### src/rtl/regfile_dump.sv
// regfile_dump: walks a 32-entry register file two registers at a time and
// streams every register out over a valid/ready interface, lowest index first.
// Each pair is read once into local buffers, so later register-file writes
// never disturb values already captured.
module regfile_dump #(
  parameter int DATA_WIDTH = 32
) (
  input  logic                  clk,
  input  logic                  rst,
  input  logic                  start,
  output logic [4:0]            rs,
  output logic [4:0]            rt,
  input  logic [DATA_WIDTH-1:0] a,
  input  logic [DATA_WIDTH-1:0] b,
  output logic [DATA_WIDTH-1:0] out_data,
  output logic [4:0]            out_idx,
  output logic                  out_valid,
  input  logic                  out_ready,
  output logic                  busy,
  output logic                  done
);

  typedef enum logic [2:0] {
    StIdle  = 3'd0,
    StRead  = 3'd1,
    StSendA = 3'd2,
    StSendB = 3'd3,
    StDone  = 3'd4
  } state_e;

  state_e                r_state;
  state_e                w_state_next;
  logic [3:0]            r_k;
  logic [3:0]            w_k_next;
  logic [3:0]            w_k_inc;
  logic [4:0]            r_rs;
  logic [4:0]            w_rs_next;
  logic [4:0]            r_rt;
  logic [4:0]            w_rt_next;
  logic [DATA_WIDTH-1:0] r_buf_a;
  logic [DATA_WIDTH-1:0] r_buf_b;
  logic                  w_load_bufs;
  logic                  w_xfer;
  logic                  w_last_pair;

  assign w_xfer      = out_valid & out_ready;
  assign w_k_inc     = r_k + 4'd1;
  assign w_last_pair = (r_k == 4'd15);

  // Next-state logic: pair counter, read addresses and buffer load strobe.
  always_comb begin
    w_state_next = r_state;
    w_k_next     = r_k;
    w_rs_next    = r_rs;
    w_rt_next    = r_rt;
    w_load_bufs  = 1'b0;
    unique case (r_state)
      StIdle: begin
        // start is only honoured here, so pulses during a dump are dropped.
        if (start) begin
          w_state_next = StRead;
          w_k_next     = 4'd0;
          w_rs_next    = 5'd0;
          w_rt_next    = 5'd1;
        end
      end
      StRead: begin
        // Register-file read data is sampled at the closing edge of this cycle.
        w_load_bufs  = 1'b1;
        w_state_next = StSendA;
      end
      StSendA: begin
        if (w_xfer) begin
          w_state_next = StSendB;
        end
      end
      StSendB: begin
        if (w_xfer) begin
          if (w_last_pair) begin
            w_state_next = StDone;
          end else begin
            w_state_next = StRead;
            w_k_next     = w_k_inc;
            w_rs_next    = {w_k_inc, 1'b0};
            w_rt_next    = {w_k_inc, 1'b1};
          end
        end
      end
      StDone: begin
        w_state_next = StIdle;
      end
      default: begin
        w_state_next = StIdle;
      end
    endcase
  end

  // State, counter and address registers; reset clears everything at once.
  always_ff @(posedge clk or posedge rst) begin
    if (rst) begin
      r_state <= StIdle;
      r_k     <= 4'd0;
      r_rs    <= 5'd0;
      r_rt    <= 5'd0;
    end else begin
      r_state <= w_state_next;
      r_k     <= w_k_next;
      r_rs    <= w_rs_next;
      r_rt    <= w_rt_next;
    end
  end

  // Snapshot buffers for the current pair, loaded only at the READ edge.
  always_ff @(posedge clk or posedge rst) begin
    if (rst) begin
      r_buf_a <= '0;
      r_buf_b <= '0;
    end else if (w_load_bufs) begin
      r_buf_a <= a;
      r_buf_b <= b;
    end
  end

  // Output decode; buffers and counter are zero in reset so data/idx read 0 too.
  always_comb begin
    rs        = r_rs;
    rt        = r_rt;
    out_valid = 1'b0;
    out_data  = r_buf_a;
    out_idx   = {r_k, 1'b0};
    busy      = (r_state != StIdle);
    done      = (r_state == StDone);
    if (r_state == StSendA) begin
      out_valid = 1'b1;
    end else if (r_state == StSendB) begin
      out_valid = 1'b1;
      out_data  = r_buf_b;
      out_idx   = {r_k, 1'b1};
    end
  end

endmodule

### config.mk
export PLATFORM = asap7
export DESIGN_NAME = regfile_dump
export DESIGN_NICKNAME = d
export VERILOG_FILES = /design/src/rtl/regfile_dump.sv
export SDC_FILE = /design/constraint.sdc
export NUM_CORES = 1
export LEC_CHECK = 0
export BUFFER_PORTS_ARGS = -buffer_cell BUFx2_ASAP7_75t_R
export CAP_MARGIN = 5
export CELL_PAD_IN_SITES_DETAIL_PLACEMENT = 2
export CELL_PAD_IN_SITES_GLOBAL_PLACEMENT = 2
export CORE_ASPECT_RATIO = 0.5
export CORE_UTILIZATION = 35
export CORNER = BC
export CTS_CLUSTER_DIAMETER = 40
export DETAILED_ROUTE_END_ITERATION = 12
export PLACE_DENSITY = 0.89
export SYNTH_ARGS = -nofsm -noshare
export SYNTH_HDL_FRONTEND = slang
export SYNTH_SLANG_ARGS = --single-unit
### constraint.sdc
# times in ps, capacitances in fF
create_clock -name clk -period 190 [get_ports clk]
set_input_delay 19 -clock clk [delete_from_list [all_inputs] [get_ports clk]]
set_output_delay 19 -clock clk [all_outputs]
set_load 3 [all_outputs]
==> results of run 1 <==
[final cells by class]
type / count / area (um2)
multi-input combinational: 223 / 23.3
timing repair inverter: 3 / 0.277
clock inverter: 4 / 0.321
tap: 62 / 1.81
inverter: 11 / 0.598
fill: 1033 / 63.4
sequential: 72 / 27.3
timing repair buffer: 280 / 23.5
clock buffer: 12 / 1.40
tie: 73 / 3.19
[per-stage QoR]
step                std cells  hold WS, ps  area (um2)   util  TNS, ps
detailed placement        571         35.0        64.7  0.446        0
CTS                       717        -14.4        77.7  0.535    -1183
floorplan                 410         23.9        56.0      -        0
global placement          571         35.4        64.7  0.446        0
global route              740         4.41        81.7  0.563    -1760
finish                    740         6.24        81.7  0.563    -1455
[worst max-delay path: stages (launching register included)]
cell and delay (ps):
DFFASRHQNx1 54, OR3x2 39, BUFx6f 21, BUFx12f 15, AOI21x1 13, BUFx3 16
[layer usage]
metal	up-vias	track usage	share of wire
M1	1701	-	-
M2	2708	0.176	0.35
M3	291	0.229	0.53
M4	90	0.0353	0.075
M5	0	0.0305	0.048
M6	0	0	0
M7	-	0	0
[final timing paths]
kind	from	to	slack (ps)	depth (start not counted)
worst max-delay path	r_state[0]	out_data[18]	-46	5
worst min-delay path	b[7]	r_buf_b[7]	6	4
worst max register to register	r_state[2]	r_buf_a[24]	-8	7
worst min register to register	rt[4]	rt[4]	43	1
max in group asynchronous	rst	r_buf_b[17]	122	5
min in group asynchronous	rst	r_buf_a[28]	8	4
[Yosys cell counts (all sizes together), types with 2 or more instances]
master and number:
NAND2 66, AO21 3, OA21 64, INV 11, AND2 34, OR3 5
OR4 2, DFFASRHQN 72, OA211 2, NOR2 3, AND3 3, BUF 32
AOI21 32, AND4 2
[power breakdown]
| group | internal [mW] | switching, mW | total, mW |
|---|---|---|---|
| Combinational | 1.39 | 1.25 | 2.63 |
| Clock | 0.191 | 0.228 | 0.419 |
| Sequential | 1.00 | 0.286 | 1.29 |
| Total | 2.58 | 1.76 | 4.34 |
[registers in the layout (all words and copies together) (netlist names)]
signal   cells
r_buf_a     32
r_buf_b     32
r_state      3
rt           5
[cells by family (layout without fill, tap and decap cells)]
family / after synthesis / after routing
AOI/OAI and AO/OA: 104 / 104
buffers and inverters: 43 / 310
DFF: 72 / 72
other: 2 / 73
and+or+nand+nor: 118 / 119
[what timing repair did]
| item | in CTS | in global routing |
|---|---|---|
| cloned | 4 | 2 |
| setup buffers | 6 | 10 |
| endpoints found under the hold margin | 86 | 7 |
| pin swaps | 3 | 3 |
| gates resized for setup | 57 | 43 |
| setup endpoints to repair | 33 | 91 |
| hold buffers | 120 | 12 |
==> metrics list, run 1 <==
* Status: finished with violations
- The final reports fail on setup timing.
* Clock Root Buffer: BUFx4
- Static Leak: 47.4 nW
* Required time reported for the critical path endpoint: 171 ps
- TritonCTS built the clock tree.
- Max-Cap Viols: 0
* Ys Warns: 1
- Hold violation total from the final report: 0
- After floorplanning, the core was divided into 31 placement rows.
- The design draws 4.34 mW.
- Unrepaired setup endpoints after global routing: true
- Clock-pin slew was measured on the worst setup and hold paths at 20 ps.
- Of the total synthesized cell area, the portion taken by AND, OR, NAND and NOR gates is 0.198.
- Detailed routing placed a total of 147 um of wire on M4.
- In the global route stage, overall resource usage came out at 0.0973.
* Power per unit of standard cell area: 53,100 nW/um2
- Initial core utilization: 0.365
* Dominant cell type by area after synthesis: DFFASRHQNx1
- Number of buffers created by CTS: 9
* Total length of routed wires: 1970 um
* HP Class: input port to flip-flop
- For the pin with the worst max-slew slack, the measured transition is 74.8 ps.
- Worst Path Max Fanout: 17
- Global-route wire length before repair: 2510 um
* Critical path type: flip-flop to output port
- Number of global-route vias before repair: 4,746
- After detailed routing, the M3 layer carries 1030 um of wire.
- The mapped netlist covers 52.9 um2.
* Setup clock skew after layout: 3.09 ps
- Xor/xnor cell area share of the yosys netlist: 0
* Routed M2 length: 689 um
- Number of antenna-violating nets in the routed design: 0
* Area share of fa/ha/maj cells after synthesis: 0
- Among all flip-flop cells after synthesis, the most frequent one is DFFASRHQNx1.
- Post-synthesis average cell area: 0.156 um2
- Detail-routed via count per cell: 6.47
- Dominant combinational cell family by area after synthesis: compound AO/OA/AOI/OAI gates
* Post-synthesis async set-or-reset flop share: 1.00
- Area growth from synthesis to layout: 54.4%
* Commonest cells after routing, fill and taps aside: 216 x BUFx2, 72 x DFFASRHQNx1, 72 x TIEHIx1, 64 x OA21x2, 59 x NAND2x1
- At the end of routability-driven placement, the weighted congestion stood at 0.543.
- Of the cells placed in the final design, the portion with a size suffix greater than 1 is 0.611.
- Dividing the final minimum period by the clock period gives 1.24.
- Share of the yosys chip area belonging to registers: 0.516
- After layout, the worst setup slack is -46.3 ps.
* Most frequent standard cell in the layout excluding fill and tap cells: BUFx2
* Skew-Pair Late Insertion Delay: 48 ps
- Worst IR Drop VDD: 10.5 mV
- Category of the worst setup path capture point: output port
* Routed len/inst: 2.66 um
- Maximum clock frequency: 4230 MHz
* Count of buffers inserted at the top-level ports: 116
- Ranking of synthesized cells by area: DFFASRHQNx1 52%, OA21x2 12%, NAND2x1 11%
* Vert. Die Dim: 10.7 um
- The HPWL after detailed placement is 916 um.
- Synthesis-stage register bit count: 72
- The final layout contains 741 nets.
- Residual overflow from global routing: 0
- The die is 19.4 um wide.
* Number of sinks on the clock net: 72
* Cells after Synth: 339
- Maximum number of pins on one net before global-route repair: 33
- Number of library cell types mapped by synthesis: 28
- Diodes inserted: 0
- The compound-gate portion of the synthesized area came to 0.211.
* Remaining DRCs: 0
- Relative slew slack: 0.766
- Via Count: 4,790
* Top cell type's share of synthesized area: 0.516
- For the worst setup path, the data arrival time is 217 ps.
- Number of buffers on the longest clock path: 2
- Pin placement for this block handled 118 I/O pins.
* Clock period minus worst slack: 236 ps
- For this block, the initial DRC count from the detailed router was 68.
* Number of setup violations in the final report: 59
* Total Die Area: 207 um2
* Area of the core region: 145 um2
- Drt first pass iters: 3
- Timing analysis after detailed placement gives a worst setup slack of 4.48 ps.
- The final max-slew violation count was 0.
- The worst setup path is launched from a flip-flop.
- CTS built an H-tree with a depth of 3.
Power figures use the tool's default switching activity.
==> run 2, diff against run 1 <==
--- a/config.mk
+++ b/config.mk
@@ -10,11 +10,11 @@
 export CELL_PAD_IN_SITES_DETAIL_PLACEMENT = 2
 export CELL_PAD_IN_SITES_GLOBAL_PLACEMENT = 2
 export CORE_ASPECT_RATIO = 0.5
-export CORE_UTILIZATION = 35
+export CORE_UTILIZATION = 38
 export CORNER = BC
 export CTS_CLUSTER_DIAMETER = 40
 export DETAILED_ROUTE_END_ITERATION = 12
-export PLACE_DENSITY = 0.89
+export PLACE_DENSITY = 0.94
 export SYNTH_ARGS = -nofsm -noshare
 export SYNTH_HDL_FRONTEND = slang
 export SYNTH_SLANG_ARGS = --single-unit
==> constraint.sdc (replaced) <==
# times in ps, capacitances in fF
create_clock -name clk -period 280 [get_ports clk]
set_input_delay 28 -clock clk [delete_from_list [all_inputs] [get_ports clk]]
set_output_delay 28 -clock clk [all_outputs]
set_load 3 [all_outputs]
==> run 2 against run 1 <==
  * The flow now finishes without violations
  * Clock-buffer cell count up 1
  * Clock power decreased by 37%
  * Utilization shrank 3.9 points
  * Final area shrank 14%
  * Flip-flop and latch count is the same
  * Non-clock buffer count shrank 88
  * Sequential share of layout area is 5.3 points higher
  * Critical path depth down 1
  * Final cell count fell by 13%
  * Clock skew increased by 0.45 ps
  * Via count decreased by 15%
  * Combinational power down 48%
==> metrics list, run 2 (synthesis gave the netlist of run 1 again) <==
- Status: complete, no violations
- Maximum clock frequency: 3780 MHz
* Unrepaired setup endpoints after global routing: false
- The tree is rooted in a BUFx4.
* Diodes inserted: 0
- Max-Cap Viols: 0
- For the final database, setup skew stands at 3.55 ps.
- In this run the worst path has a maximum fanout of 34.
- Fraction of the core area covered by cells at the end of the flow: 0.524
- In this run, placement finished with an instance count of 562.
- Worst Path Arrival: 236 ps
- Residual overflow from global routing: 0
* Number of antenna-violating nets in the routed design: 0
- Startpoint of the lowest-slack register-to-register path: r_state[1]
- Initial core utilization: 0.393
- Of the total power, the share spent switching nets is 0.402.
- Placed cell areas: 64.0 um2
- The final max-slew violation count was 0.
- The library cell used most frequently in the layout, excluding fill and tap cells, is BUFx2.
- The H-tree was split into 3 levels.
- STA classifies the critical path startpoint as a flip-flop.
* Routed len/inst: 2.16 um
- Final weighted congestion in routability-driven placement: 0.549
- Number of sinks on the clock net: 72
- Of the total power, combinational logic draws 0.554.
* Vert. Die Dim: 10.3 um
- Maximum number of pins on one net before global-route repair: 43
- Cell depth of the worst flop-to-flop path: 7
- Proportion of layout cells with a drive suffix above 1: 0.533
* GRT Util Overall: 0.0895
- Category of the worst setup path capture point: output port
* Number of global-route vias before repair: 4,217
- Of the available clock period, the critical path in the final layout requires 0.945.
- The number of endpoints with negative hold slack in the final report is 0.
- Of the total power, registers draw 0.340.
- DP HPWL: 881 um
- In this run the worst setup path begins at r_state[0].
- Total Die Area: 193 um2
* NetSw: 1.00 mW
- The final layout contains routed wiring with a total length of 1390 um.
- In the layout the commonest cells are 181 x BUFx2, 72 x DFFASRHQNx1, 72 x TIEHIx1, 66 x NAND2x1, 64 x OA21x2.
- CTS tree: done
- Required time reported for the critical path endpoint: 252 ps
- The number of clock buffers added by TritonCTS is 9.
* Number of buffers on the longest clock path: 2
* Area of the core region: 135 um2
- The analysis attributes to cell leakage a power of 36.4 nW.
- Across all hold checks on the routed design, the worst slack comes to 1.06 ps.
- Once layout is complete, the cells apart from fillers number 643.
- Remaining DRCs: 0
* Die extent in x: 18.7 um
- Amount of wire on M4 after detailed routing: 84 um
* Drt first pass iters: 4
- In the final timing run, aggregate negative setup slack is 0 ps.
- Area growth from synthesis to layout: 33.3%
- The detailed router finished its first iteration with 98 violations.
* Final design instance area without fill: 70.6 um2
- The later pin in the worst-skew pair is clocked with a latency of 46 ps.
- The setup path with the least slack is of type flip-flop to output port.
* Relative slew slack: 0.671
- Wire length on M3: 743 um
- 118 I/O pins were placed.
- After detailed routing, the number of vias per cell comes to 6.34.
- The first global-routing pass estimated 2200 um of wire.
- The tightest min-delay check is of the input port to asynchronous set/reset pin type.
* Power per unit of standard cell area: 35,300 nW/um2
* Routed M2 length: 485 um
- Internal power comes to 1.49 mW.
- For the pin with the worst max-slew slack, the measured transition is 105 ps.
- Number of setup violations in the final report: 0
* Proportion of power drawn by the clock network: 0.106
* Clock-pin slew reported for the worst setup and hold paths after clock tree synthesis: 18 ps
- Counting the fill cells in the layout gives 957.
- The routed layout has 4,074 vias.
- The worst-case IR drop observed on VDD is 10.5 mV.
- Final Net Count: 649
- Rows: 30
- Subtracting the final worst setup slack from the clock period gives 264 ps.
- In this run the tool buffered the top-level ports with 116 buffer cells.
==> run 2: cell types whose count changed in the layout (fill, tap and decap cells not counted), moves of 2 or more <==
cell and delta:
AND2x2 +19, OR3x2 -2, BUFx12f -8, BUFx6f -7, INVx4 -2, AND2x4 -19, BUFx3 -37, NAND2x1 +7
INVx3 -3, NAND2x2 -7, BUFx2 -35
==> run 2: worst max-delay path: stages, from the launching register on <==
cell and delay [ps]:
DFFASRHQNx1 59, OR3x1 33, BUFx4 46, AOI21x1 18, BUFx2 20
==> run 2: power groups by stage <==
stage / combinational, mW / sequential, mW / clock (mW)
after floorplan: 1.13 / 0.839 / 0
after global placement: 1.32 / 0.856 / 0
after detailed placement: 1.34 / 0.861 / 0
after CTS: 1.36 / 0.851 / 0.268
after global routing: 1.44 / 0.858 / 0.277
final: 1.38 / 0.846 / 0.264
==> run 2: final timing paths <==
check	end	slack [ps]
min in group clk	r_state[0]	6
setup reg to reg	r_buf_a[30]	35
setup / recovery	out_data[26]	16
hold / removal	rt[2]	1
hold reg to reg	rt[4]	41
max in group asynchronous	r_buf_b[20]	205
==> run 2: repair_timing <==
item	in CTS	in global routing
hold endpoints to repair	64	0
gates resized for setup	0	1
setup buffers	0	4
endpoints found under the setup margin	0	32
hold buffers	64	0
==> run 2: final cells by class <==
cell class              count  area (um2)  area share
multi-input cells         222        21.7       0.307
tie cells                  73        3.19      0.0452
inverters                  11       0.583     0.00826
repair buffers            192        14.5       0.205
well taps                  60        1.75      0.0248
flip-flops and latches     72        27.3       0.387
clock buffers              13        1.57      0.0223
==> run 2: stage by stage <==
| stage | setup WS, ps | total power, mW |
|---|---|---|
| finish | 15.5 | 2.49 |
| CTS | 2.51 | 2.48 |
| detailed placement | 54.1 | 2.20 |
| global placement | 58.0 | 2.18 |
| floorplan | 99.6 | 1.97 |
| global route | 6.02 | 2.58 |
==> run 2: routing by layer <==
layer	global-route usage	part of all wire	vias up
M1	-	-	1512
M2	0.178	0.35	2266
M3	0.197	0.54	205
M4	0.0285	0.061	91
M5	0.0319	0.053	0
M6	0	0	0
M7	0	0	-
